==> config.mk <==
export PLATFORM = ihp-sg13g2
export DESIGN_NAME = risc_idecode
export DESIGN_NICKNAME = d
export VERILOG_FILES = /design/src/rtl/risc_pkg.sv /design/src/rtl/risc_hazard.sv /design/src/rtl/risc_idecode.sv
export SDC_FILE = /design/constraint.sdc
export NUM_CORES = 1
export LEC_CHECK = 0
export BUFFER_PORTS_ARGS = -buffer_cell sg13g2_buf_2
export CAP_MARGIN = 30
export CORE_MARGIN = 24
export CORE_UTILIZATION = 50
export CTS_BUF_LIST = sg13g2_buf_8 sg13g2_buf_16
export CTS_CLUSTER_SIZE = 5
export DETAILED_ROUTE_END_ITERATION = 16
export PLACE_DENSITY = 0.79
export SETUP_SLACK_MARGIN = 0.15
export SYNTH_ARGS = -nofsm -noshare
export SYNTH_HDL_FRONTEND = slang
export SYNTH_SLANG_ARGS = --single-unit
==> constraint.sdc <==
create_clock -name clk -period 2.95 [get_ports clk]
set_input_delay 0.1475 -clock clk [delete_from_list [all_inputs] [get_ports clk]]
set_output_delay 0.1475 -clock clk [all_outputs]
set_load 0.005 [all_outputs]
==> src/rtl/risc_pkg.sv <==
// Shared ISA definitions for the decoder and execution unit: opcodes, FSM states,
// instruction field positions and register read-set helpers.
package risc_pkg;

    typedef enum logic [3:0] {
        OpNop = 4'h0, OpAdd = 4'h1, OpSub = 4'h2, OpAnd = 4'h3,
        OpOr  = 4'h4, OpXor = 4'h5, OpInc = 4'h6, OpDec = 4'h7,
        OpNot = 4'h8, OpNeg = 4'h9, OpShr = 4'hA, OpShl = 4'hB,
        OpRor = 4'hC, OpRol = 4'hD, OpLd  = 4'hE, OpSt  = 4'hF
    } opcode_e;

    typedef enum logic [1:0] {
        StIdle  = 2'd0,
        StRun   = 2'd1,
        StStall = 2'd2,
        StHalt  = 2'd3
    } state_e;

    localparam int unsigned OpcodeHi = 15;
    localparam int unsigned OpcodeLo = 12;
    localparam int unsigned DstHi    = 11;
    localparam int unsigned DstLo    = 9;
    localparam int unsigned OpndaHi  = 8;
    localparam int unsigned OpndaLo  = 6;
    localparam int unsigned OpndbHi  = 5;
    localparam int unsigned OpndbLo  = 3;
    localparam int unsigned DmaddrHi = 3;
    localparam int unsigned DmaddrLo = 0;

    localparam logic [3:0] PcLast = 4'hF;

    // Decoded instruction as presented to the execution unit
    typedef struct packed {
        logic [3:0] opcode;
        logic [2:0] dst;
        logic [2:0] opnda;
        logic [2:0] opndb;
        logic [3:0] dmaddr;
    } issue_t;

    function automatic issue_t decode(logic [15:0] instr);
        issue_t d;
        d.opcode = instr[OpcodeHi:OpcodeLo];
        d.dst    = instr[DstHi:DstLo];
        d.opnda  = instr[OpndaHi:OpndaLo];
        d.opndb  = instr[OpndbHi:OpndbLo];
        d.dmaddr = instr[DmaddrHi:DmaddrLo];
        return d;
    endfunction

    function automatic logic reads_opnda(logic [3:0] op);
        return (op != OpNop) && (op != OpLd);
    endfunction

    function automatic logic reads_opndb(logic [3:0] op);
        return (op >= OpAdd) && (op <= OpXor);
    endfunction

endpackage

==> src/rtl/risc_hazard.sv <==
// Load-use hazard detector: flags an incoming instruction that reads the
// destination of a load currently held in the issue registers.
module risc_hazard
    import risc_pkg::*;
(
    input  logic [3:0]  reg_opcode,
    input  logic [2:0]  reg_dst,
    input  logic [15:0] instr,
    output logic        stall
);

    issue_t in_dec;
    logic   hit_a;
    logic   hit_b;

    assign in_dec = decode(instr);
    assign hit_a  = reads_opnda(in_dec.opcode) && (in_dec.opnda == reg_dst);
    assign hit_b  = reads_opndb(in_dec.opcode) && (in_dec.opndb == reg_dst);
    assign stall  = (reg_opcode == OpLd) && (hit_a || hit_b);

endmodule

==> src/rtl/risc_idecode.sv <==
// Instruction fetch/decode stage: walks a 16-entry program once per start,
// issuing registered decode fields and inserting one bubble on load-use hazards.
module risc_idecode
    import risc_pkg::*;
(
    input  logic        clk,
    input  logic        rst_n,
    input  logic        start,
    input  logic [15:0] imem_data,
    output logic [3:0]  imem_addr,
    output logic [3:0]  opcode,
    output logic [2:0]  dstin,
    output logic [2:0]  opnda_addr,
    output logic [2:0]  opndb_addr,
    output logic [3:0]  dmaddrin,
    output logic        busy,
    output logic [7:0]  issue_cnt
);

    state_e     state_q;
    logic [3:0] pc_q;
    issue_t     issue_q;
    logic [7:0] cnt_q;
    logic       stall;

    risc_hazard u_hazard (
        .reg_opcode (issue_q.opcode),
        .reg_dst    (issue_q.dst),
        .instr      (imem_data),
        .stall      (stall)
    );

    always_ff @(posedge clk or negedge rst_n) begin
        if (!rst_n) begin
            state_q <= StIdle;
            pc_q    <= 4'd0;
            issue_q <= '0;
            cnt_q   <= 8'd0;
        end else begin
            case (state_q)
                StIdle, StHalt: begin
                    issue_q <= '0;
                    if (start) begin
                        pc_q    <= 4'd0;
                        state_q <= StRun;
                    end
                end
                StRun, StStall: begin
                    // A stall bubble can only follow a real issue, so STALL never re-stalls
                    if ((state_q == StRun) && stall) begin
                        issue_q <= '0;
                        state_q <= StStall;
                    end else begin
                        issue_q <= decode(imem_data);
                        if (cnt_q != 8'hFF) begin
                            cnt_q <= cnt_q + 8'd1;
                        end
                        if (pc_q == PcLast) begin
                            state_q <= StHalt;
                        end else begin
                            pc_q    <= pc_q + 4'd1;
                            state_q <= StRun;
                        end
                    end
                end
                default: state_q <= StIdle;
            endcase
        end
    end

    assign imem_addr  = pc_q;
    assign opcode     = issue_q.opcode;
    assign dstin      = issue_q.dst;
    assign opnda_addr = issue_q.opnda;
    assign opndb_addr = issue_q.opndb;
    assign dmaddrin   = issue_q.dmaddr;
    assign busy       = (state_q == StRun) || (state_q == StStall);
    assign issue_cnt  = cnt_q;

endmodule

# ---- After elaboration in Yosys (flattened, before gate mapping)
# Index checks and enable logic that the tools add are counted.
dict set report totals {
  ff_bits 31
  input_bits 19
  output_inout_bits 30
  wordCells 49
}
dict set report classes {
  add_sub_neg 2
  n_lt_le_gt_ge 2
  n_eq_ne 12
  muxes 10
  bitwise 1
  reduce_logical 14
}
# cell count
set op_table {}
lappend op_table {{$pmux W17 S2} 1}
lappend op_table {{$mux W17} 1}
lappend op_table {{$mux W4} 3}
lappend op_table {{$add A8 B1 Y8 const B} 1}
lappend op_table {{$eq A4 B4 Y1 const B} 2}
lappend op_table {{$ne A8 B8 Y1 const B} 1}
lappend op_table {{$pmux W4 S2} 1}
lappend op_table {{$eq A3 B3 Y1} 2}
lappend op_table {{$logic_and A1 B1 Y1} 6}
lappend op_table {{$mux W2} 3}
lappend op_table {{$ne A2 B2 Y1 const B} 3}
lappend op_table {{$reduce_and A3 Y1} 2}
lappend op_table {{$add A4 B1 Y4 const B} 1}
lappend op_table {{$eq A2 B2 Y1 const B} 2}
lappend op_table {{$ge A4 B1 Y1 const B} 1}
lappend op_table {{$le A4 B3 Y1 const B} 1}
lappend op_table {{$ne A4 B4 Y1 const B} 1}
lappend op_table {{$pmux W2 S2} 1}
lappend op_table {{$reduce_bool A4 Y1} 1}
lappend op_table {{$reduce_or A2 Y1} 2}
lappend op_table {{$eq A2 B1 Y1 const B} 1}
lappend op_table {{$logic_not A2 Y1} 1}
lappend op_table {{$logic_or A1 B1 Y1} 2}
lappend op_table {{$not A1 Y1} 1}

# ---- Longest topological paths before layout
# Gate-level depths: netlist of run 1.
dict set report logic_depth {
  word_depth 8
  ltp_mapped 6
  ltp_nobuf 6
}

# ---- Cells and area by module
# Synthesis of run 1 repeated with hierarchy kept, for this count alone.
dict set report unflattened {
  cells_unflattened 137
  hier_area_um2 2629.1
}
# module instances cells_per_inst area_each_um2 seq_area_each_um2
set modules_own_cells {}
lappend modules_own_cells {risc_idecode 1 122 2451.3 1469.7}
lappend modules_own_cells {risc_hazard 1 15 177.8 0.0}

# ---- Worst setup path after synthesis of run 1
# No wires, ideal clock.
dict set report synth_path {
  path_type {reg-to-reg}
  from {register state_q[1]}
  to {register cnt_q[6], in the netlist issue_cnt[6]}
  setup_ps 122
  t_arrival_ps 872
  path_slack_ps 1956
  path_stages_with_launch 7
  n_path_buf 1
  path_cell_list {dfrbpq_1 > xnor2_1 > inv_2 > buf_8 > nand4_1 > a21oi_1 > mux2_1}
}
dict set report synth_via {
  elab_chain_len 4
  elab_cells_between_ends 6
}
# item line_no
set synth_rtl {}
lappend synth_rtl {{from (decl)} risc_idecode.sv:20} ;# state_e state_q;
lappend synth_rtl {{from (signal assigned)} risc_idecode.sv:35} ;# state_q <= StIdle;
lappend synth_rtl {{from (signal assigned)} risc_idecode.sv:45} ;# state_q <= StRun;
lappend synth_rtl {{from (signal assigned)} risc_idecode.sv:52} ;# state_q <= StStall;
lappend synth_rtl {{$eq A2 B1 Y1} {risc_idecode.sv:40, risc_idecode.sv:50}}
lappend synth_rtl {{$logic_and A1 B1 Y1} risc_idecode.sv:50} ;# if ((state_q == StRun) && stall) begin
lappend synth_rtl {{$not A1 Y1 (no source line)} -}
lappend synth_rtl {{$reduce_and A3 Y1 (no source line) *} -}
lappend synth_rtl {{to (signal assigned)} risc_idecode.sv:56} ;# cnt_q <= cnt_q + 8'd1;
lappend synth_rtl {{to (decl)} risc_idecode.sv:23} ;# logic [7:0] cnt_q;
# Mark *: on every way between the ends. The rest lies on a longest branch, timed or not.
# A chain may end at the register's enable or synchronous reset.

# ---- Worst setup path in the final report of run 1
# Ends and elaborated chain as after synthesis.

==> run metrics, run 1 <==
status finished clean; Slew headroom 0.904; Critical Path Slowest Stage Cell dfrbpq_1; P per Cell Area 478 mW/mm2; crit path time final roughly 1200 ps; share of cells above drive strength 1 0.335; CTS tree built; DR vias/cell 5.68; first-pass GRT wire length between 7000 and 8000 um; num rows 18; WP data arrival 1280 ps; initial antenna violation count 0; Synth Cell Area 0.00257 mm2; # diodes 0; Synth Register Bits 30; Post-DP Area between 0.002 and 0.003 mm2; Top Ports about 50; Max Buffers Root-to-Sink 2; vias in the first global route ~1,100; top-area cell type share of the netlist area 0.571; Initial Util 0.529; DRT Pass-1 Iters 4; GR Overflow Total 0; largest area contributor in the synthesized netlist dfrbpq_1; yosys warns 1; final setup fails 0; Final Cell Area 0.00320 mm2; post-CTS resize count 0; WP data required 3000 ps; cells along the critical path xnor2_1 > inv_2 > buf_1 > nand4_1 > a21oi_1 > mux2_1; hold buffers post-CTS 0; Final period util 0.419; CTS buffer count 9; Hold Vio Cnt, Final 0; die span in y 120 um; GP Congestion 0.517; Hold Slack 130 ps; wire per inst 25.7 um; Setup Buffers After CTS 0; die area between 0.01 and 0.015 mm2; Residual DRC 0; WS Path Type reg2reg; Max-cap violations 0; Root Driver buf_8; RSZ-0062 raised after global routing false; Fmax 809 MHz; FILL cells around 230; post-DP HPWL 4110 um; VDD IR max between 3 and 4 mV; Area growth syn-to-layout 24.2%; max incr delay on CP approximately 250 ps; CTS sink count 30; clock transition at the registers of the reported paths about 20 ps; nets@finish 213; aggregate routed wire length 4980 um; H-tree Lvls 3; sequential cell area fraction in the yosys report 0.571; highest metal used Metal5; Area contributors post-synth dfrbpq_1 (57%), and2_1 (6.7%), xor2_1 (5.6%), a21oi_1 (4.6%), buf_8 (3.7%); Max Slew Vio Count 0; Metal3 WL 2320 um; syn nets 150; Sum Neg Setup Slack 0 ps; number of port buffers 48; Power, Total 1.53 mW; Final Skew roughly 1.6 ps; pins over their fanout limit 0; hold crit path type in2reg; DR vias 1,102; number of DRC markers in iteration 0 105; Clk Latency, worst-skew pair 160 ps; DR WL Metal4 63 um; worst slew pin tran 241 ps; largest net degree at the start of global routing 9; CP Launch Type register; wl on Metal2 2590 um; Leak 128 nW; Total GRT Usage 0.0515; Syn Area/Cell 19.7 um2; # Taps 0; Max FO, Critical Path 6; Syn Inst Count 131; Core Region just under 0.005 mm2; CP endpoint kind register; Die Width 120 um; antenna viol nets, final 0; Yosys cell types 29
## where the power goes
group          total, mW  switching [mW]  internal (mW)
registers          0.814          0.0740          0.740
clock network      0.333           0.108          0.225
logic              0.381           0.185          0.195
## layer usage
layer,vias to the layer above,GRT usage
Metal1,598,-
Metal2,480,0.123
Metal3,22,0.0866
Metal4,2,0
Metal5,-,0
## per-stage QoR
stage	worst slack [ps]	util	std cells
2_1_floorplan	1960	-	131
3_3_place_gp	1790	0.611	183
3_5_place_dp	1740	0.611	183
4_1_cts	1740	0.657	194
5_1_grt	1640	0.657	194
6_report	1710	0.657	194
## registers in the layout (all words and copies together) (netlist names)
signal / flops
dmaddrin: 3
dstin: 3
imem_addr: 4
issue_cnt: 8
opcode: 4
opnda_addr: 3
opndb_addr: 3
state_q: 2
## synth_stat cells
cell / number
a21o_1: 3
a21o_2: 1
a21oi_1: 13
a21oi_2: 2
a221oi_1: 2
a22oi_1: 1
and2_1: 19
and4_1: 1
buf_1: 1
buf_8: 4
dfrbpq_1: 30
inv_1: 4
inv_2: 2
mux2_1: 2
nand2_1: 4
nand2b_1: 5
nand3_1: 5
nand4_1: 4
nor2_1: 2
nor2b_1: 1
nor3_1: 4
nor3_2: 1
nor4_1: 1
nor4_2: 1
o21ai_1: 5
or3_1: 1
or3_2: 1
xnor2_1: 1
xor2_1: 10
## cells in the final DEF (no fill, tap or decap)
master	synthesis	final
a21o_1	3	3
a21oi_1	13	13
o21ai_1	5	5
a21o_2	1	1
nand2b_1	5	5
a22oi_1	1	1
nor3_1	4	4
nor2_1	2	2
dfrbpq_1	30	30
xnor2_1	1	1
or3_2	1	1
nor2b_1	1	1
mux2_1	2	2
nand4_1	4	4
xor2_1	10	10
nand2_1	4	4
buf_1	1	9
inv_2	2	2
and4_1	1	1
a21oi_2	2	2
buf_2	0	48
nor3_2	1	1
buf_8	4	9
and2_1	19	19
nor4_2	1	1
or3_1	1	1
a221oi_1	2	2
nor4_1	1	1
nand3_1	5	5
inv_1	4	6
## worst paths after layout
check / startpoint / endpoint / slack (ps) / depth (start not counted)
worst max-delay path: state_q[1]$_DFFE_PN0P_ / issue_cnt[6]$_DFFE_PN0P_ / 1710 / 6
worst min-delay path: imem_data[10] / dstin[1]$_DFF_PN0_ / 130 / 2
worst max register to register: state_q[1]$_DFFE_PN0P_ / issue_cnt[6]$_DFFE_PN0P_ / 1710 / 6
worst min register to register: issue_cnt[3]$_DFFE_PN0P_ / issue_cnt[3]$_DFFE_PN0P_ / 290 / 1
max in group asynchronous: rst_n / issue_cnt[6]$_DFFE_PN0P_ / 2310 / 3
min in group asynchronous: rst_n / opndb_addr[0]$_DFF_PN0_ / 350 / 2
## worst max-delay path, delay by kind of cell (launching register included)
family                    cells  cell delay, ps
DFF                           1             250
AOI/OAI and AO/OA             1             140
muxes                         1             180
buffers and inverters         2             240
and+or+nand+nor               1             130
xor gates and xnor gates      1             180
## cell families after synthesis
kind of cell	Yosys count	share of synthesized area
AND/OR/NAND/NOR	50	0.189
AO/OA/AOI/OAI	27	0.111
XOR/XNOR	11	0.0620
flip-flops	30	0.571
buffers and inverters	11	0.0536
multiplexers	2	0.0141
## area by class of cell
cell class / instances / area, um2 / area share
clock inverters: 2 / 10.9 / 0.00341
multi-input cells: 90 / 967 / 0.302
repair buffers: 57 / 501 / 0.157
inverters: 6 / 36.3 / 0.0114
clock buffers: 9 / 212 / 0.0664
flip-flops and latches: 30 / 1470 / 0.460
(Power assumes the default switching activity.)
==> run 2, diff against run 1 <==
Settings changed: CORE_UTILIZATION 50 to 46, PLACE_DENSITY 0.79 to 0.77.
Clock period 2.95 ns to 1 ns, I/O delays scaled along.
==> run metrics, run 2 (synthesis gave the netlist of run 1 again) <==
largest net degree at the start of global routing 9 (unchanged); Slew headroom 0.902 (-0.00212); DR WL Metal4 243 um (+290%); Final Skew 0.838 ps (-0.809 ps); num rows 19 (+1); die span in y 123 um (+2.6%); vias in the first global route 1,275 (+12%); final setup fails 25 (+25); CTS sink count 30 (unchanged); Core Region 0.00534 mm2 (+9.8%); CP endpoint kind register; WS Path Type reg2reg; P per Cell Area 1380 mW/mm2 (+190%); Clk Latency, worst-skew pair 160 ps (about the same); Max Slew Vio Count 0 (unchanged); max incr delay on CP 200 ps (-50 ps); status finished with violations; die area 0.0151 mm2 (+5.2%); VDD IR max 19.0 mV (+450%); DR vias 1,235 (+12%); WP data required 1050 ps (-1950 ps); commonest non-fill, non-tap cell in the layout buf_2; H-tree Lvls 3 (unchanged); worst slew pin tran 247 ps (+5.30 ps); Final period util 1.06 (+0.644); r2r setup slk -60 ps (-1780 ps); Max-cap violations 0 (unchanged); share of cells above drive strength 1 0.396 (+0.0605); Leak 139 nW (+8.6%); cells along the critical path xor2_1 > nor4_2 > a21o_2 > a21oi_2 > buf_2 > and2_1; Top Ports 49 (unchanged); Post-DP Area 0.00313 mm2 (+5.4%); wire per inst 25.2 um (-2.1%); crit path time final 1060 ps (-173 ps); Root Driver buf_8; DR vias/cell 5.49 (-3.4%); number of port buffers 48 (unchanged); Fmax 940 MHz (+16%); WP data arrival 1110 ps (-170 ps); Total GRT Usage 0.0530 (+0.00147); # Taps 0 (unchanged); max reg flops 8 (unchanged); most frequent cells in the layout buf_2 (53), buf_1 (29), dfrbpq_1 (25); hold depth 2 (unchanged); CTS buffer count 9 (unchanged); RSZ-0062 raised after global routing true; Metal3 WL 2470 um (+6.2%); Max FO, Critical Path 5 (-1); first-pass GRT wire length 8700 um (+13%); CTS tree built; wl on Metal2 2950 um (+14%); Die Width 123 um (+2.6%); Hold Slack 41.4 ps (-88.8 ps); GR Overflow Total 0 (unchanged); # diodes 0 (unchanged); antenna viol nets, final 0 (unchanged); post-DP HPWL 4490 um (+9.3%); hold buffers post-CTS 0 (unchanged); FILL cells 270 (+15%); Initial Util 0.482 (-0.0472); pins over their fanout limit 0 (unchanged); Area growth syn-to-layout 37.8%; hold crit path type in2reg; failing checks negative setup slack; CP Launch Type register; Hold Vio Cnt, Final 0 (unchanged); Setup WS post-layout -63.6 ps (-1780 ps); nets@finish 242 (+14%); clock transition at the registers of the reported paths 20 ps (about the same); aggregate routed wire length 5660 um (+14%); Critical Path Slowest Stage Cell dfrbpq_2; number of DRC markers in iteration 0 122 (+16%); Worst Reg-to-Reg Cells 6 (unchanged); Max Buffers Root-to-Sink 2 (unchanged); Residual DRC 0 (unchanged); GP Congestion 0.519 (+0.56%); DRT Pass-1 Iters 4 (unchanged); initial antenna violation count 0 (unchanged); Final Cell Area 0.00355 mm2 (+11%)
## run 2: critical path: cells and delay by family, from the launching register on
kind	cells	cell delay [ps]
xor+xnor	1	140
compound gates	2	310
simple gates	2	160
buf+inv	1	130
flops	1	200
## run 2: layout make-up
cell class,instances,area [um2],share of cell area
Sequential cell,30,1480,0.417
Multi-Input combinational cell,90,1010,0.286
Timing Repair Buffer,86,786,0.221
Clock buffer,9,212,0.0598
Inverter,6,36.3,0.0102
Clock inverter,4,21.8,0.00613
## run 2: stage by stage
| step | util | std cells | power, mW | worst slack [ps] | setup TNS, ps |
|---|---|---|---|---|---|
| final | 0.664 | 225 | 4.89 | -63.6 | -829 |
| after global routing | 0.664 | 225 | 5.18 | -122 | -2610 |
| after CTS | 0.641 | 218 | 4.76 | -36.8 | -158 |
| after global placement | 0.586 | 199 | 3.63 | -13.1 | -13.1 |
| after detailed placement | 0.586 | 199 | 3.69 | -25.6 | -191 |
| after floorplan | - | 131 | 3.12 | 44.4 | 0 |
## run 2: worst paths after layout
kind	from	endpoint
setup reg to reg	dstin[0]$_DFF_PN0_	opndb_addr[1]$_DFF_PN0_
hold reg to reg	issue_cnt[7]$_DFFE_PN0P_	issue_cnt[7]$_DFFE_PN0P_
hold / removal	imem_data[10]	dstin[1]$_DFF_PN0_
min in group asynchronous	rst_n	dstin[0]$_DFF_PN0_
setup / recovery	dstin[0]$_DFF_PN0_	opndb_addr[1]$_DFF_PN0_
max in group asynchronous	rst_n	issue_cnt[7]$_DFFE_PN0P_
## run 2: report_power, final
part / internal (mW) / switching [mW] / total, mW
Sequential: 2.19 / 0.180 / 2.37
Combinational: 0.818 / 0.692 / 1.51
Clock: 0.670 / 0.334 / 1.00
## run 2: timing repair
action,in CTS,in global routing
setup buffers,6,7
pin swaps,5,7
cloned,0,0
setup endpoints to repair,31,31
hold endpoints to repair,0,0
gates resized for setup,4,8
## run 2: layer usage
layer / track usage / share of wire / vias up
Metal1: - / - / 663
Metal2: 0.136 / 0.52 / 526
Metal3: 0.0818 / 0.44 / 46
Metal4: 0.000901 / 0.043 / 0
Metal5: 0 / 0 / -
==> run 3, diff against run 2 <==
==> constraint.sdc (replaced) <==
create_clock -name clk -period 1 [get_ports clk]
set_input_delay 0.1 -clock clk [delete_from_list [all_inputs] [get_ports clk]]
set_output_delay 0.1 -clock clk [all_outputs]
set_load 0.005 [all_outputs]
==> run metrics, run 3 (synthesis gave the netlist of run 1 again) <==
die area 0.0151 mm2 (unchanged); Worst Reg-to-Reg Cells 6 (unchanged); P per Cell Area 1360 mW/mm2 (-1.1%); first-pass GRT wire length 8750 um (+0.59%); share of cells above drive strength 1 0.397 (+0.000996); Post-DP Area 0.00321 mm2 (+2.4%); Sum Neg Setup Slack -400 ps (+429 ps); Root Driver buf_8; wire per inst 24.5 um (-2.7%); Die Width 123 um (unchanged); nets@finish 246 (+1.7%); Core Util, Final 0.682 (+0.0180); vias in the first global route 1,321 (+3.6%); Final period util 1.04 (-0.0241); number of port buffers 48 (unchanged); initial antenna violation count 0 (unchanged); Top Ports 49 (unchanged); # Taps 0 (unchanged); WP data required 1050 ps (about the same); Residual DRC 0 (unchanged); Slew headroom 0.905 (+0.00373); Max Buffers Root-to-Sink 2 (unchanged); Fmax 962 MHz (+2.3%); Setup WS post-layout -39.5 ps (+24.1 ps); WS Path Type reg2reg; VDD IR max 16.2 mV (-14%); Max FO, Critical Path 4 (-1); Sequential Power Share 0.478 (-0.007); DR WL Metal4 237 um (-2.5%); Sw Share 0.251 (+0.00384); RSZ-0062 raised after global routing true; Gate power share 0.314 (+0.005); CTS buffer count 9 (unchanged); busiest grt layer Metal2; worst slew pin tran 237 ps (-9.35 ps); GP Congestion 0.540 (+3.9%); max reg flops 8 (unchanged); Core Region 0.00534 mm2 (unchanged); pins over their fanout limit 0 (unchanged); Max Slew Vio Count 0 (unchanged); failing checks negative setup slack; largest net degree at the start of global routing 9 (unchanged); Final Skew 2.06 ps (+1.23 ps); hold crit path type in2reg; Leak 136 nW (-2.0%); antenna viol nets, final 0 (unchanged); final setup fails 20 (-20%); Power, Total 4.96 mW (+1.5%); DR vias 1,281 (+3.7%); post-DP HPWL 4520 um (+0.72%); clock transition at the registers of the reported paths 20 ps (about the same); status finished with violations; Initial Util 0.482 (unchanged); WP data arrival 1090 ps (-20 ps); FILL cells 256 (-5.2%); global routing Metal4 resource utilization 0.00120 (+0.000300); CTS sink count 30 (unchanged); DR vias/cell 5.52 (+0.60%); Clk pwr share 0.208 (+0.003); Max-cap violations 0 (unchanged); Total GRT Usage 0.0528 (-0.000196); Hold Vio Cnt, Final 0 (unchanged); Area growth syn-to-layout 41.6%; hold depth 2 (unchanged); NetSw 1.24 mW (+3.1%); DRT Pass-1 Iters 4 (unchanged); hold buffers post-CTS 0 (unchanged); commonest non-fill, non-tap cell in the layout buf_2; number of DRC markers in iteration 0 82 (-33%); Metal2 usage 0.132 (-0.00391); most frequent cells in the layout buf_2 (53), buf_1 (30), dfrbpq_1 (24); Clk Latency, worst-skew pair 170 ps (about the same); Final Cell Area 0.00365 mm2 (+2.7%); CTS tree built; die span in y 123 um (unchanged); num rows 19 (unchanged); CP Launch Type register; internal power 3.72 mW (+1.0%); Metal3 WL 2470 um (+0.24%); Setup WS pre-CTS -32.1 ps (-6.51 ps); CP endpoint kind register; GR Overflow Total 0 (unchanged); crit path time final 1040 ps (-24.1 ps); GRT Metal3 Usage 0.0839 (+0.00207); wl on Metal2 2940 um (-0.37%); # diodes 0 (unchanged); aggregate routed wire length 5680 um (+0.30%); H-tree Lvls 3 (unchanged)
[run 3: cell count changes in the layout (fill, tap and decap cells not counted)]
cell,before,now
buf_8,13,16
a21oi_2,9,10
and4_2,1,0
buf_1,29,30
and4_1,0,1
nor2_1,1,2
dfrbpq_1,25,24
nor2_2,1,0
dfrbpq_2,5,6
a21oi_1,6,5
inv_1,8,11
[run 3: layer usage]
metal	vias to the layer above	part of all wire
Metal5	-	0.0049
Metal4	3	0.042
Metal3	51	0.44
Metal2	554	0.52
Metal1	673	-
[run 3: layout make-up]
type,instances,area (um2),area share
flip-flops and latches,30,1480,0.406
clock inverters,7,38.1,0.0105
repair buffers,90,864,0.237
multi-input cells,90,1010,0.278
clock buffers,9,212,0.0582
inverters,6,36.3,0.00996
[run 3: power groups by stage]
| stage | registers [mW] | clock network [mW] | logic (mW) |
|---|---|---|---|
| after global placement | 2.37 | 0 | 1.31 |
| final | 2.37 | 1.03 | 1.56 |
| after global routing | 2.41 | 1.12 | 1.72 |
| after CTS | 2.38 | 1.06 | 1.44 |
| after detailed placement | 2.39 | 0 | 1.36 |
| after floorplan | 2.39 | 0 | 0.737 |
[run 3: through the flow]
stage	hold WS (ps)	std cells
after floorplan	181	131
after global placement	255	205
after CTS	78.7	226
final	88.3	232
after global routing	68.5	232
after detailed placement	260	205
[run 3: path summary, 6_finish.rpt]
check	startpoint	end	slack, ps
min in group asynchronous	rst_n	dstin[0]$_DFF_PN0_	170
max reg2reg	dstin[1]$_DFF_PN0_	issue_cnt[6]$_DFFE_PN0P_	-40
max	dstin[1]$_DFF_PN0_	issue_cnt[6]$_DFFE_PN0P_	-40
max in group asynchronous	rst_n	opndb_addr[2]$_DFF_PN0_	540
min	imem_data[0]	dmaddrin[0]$_DFF_PN0_	90
min reg2reg	issue_cnt[7]$_DFFE_PN0P_	issue_cnt[7]$_DFFE_PN0P_	300
[run 3: timing repair]
action / in CTS / in global routing
resized for setup: 6 / 8
pin swaps: 7 / 13
setup endpoints to repair: 31 / 31
setup buffers: 5 / 6
[run 3: worst max-delay path, cell delays in order (launching register included)]
cell      delay [ps]
dfrbpq_2         190
xor2_1           110
nor4_2           160
a21o_2           160
buf_1            100
a21oi_2           70
mux2_1           140
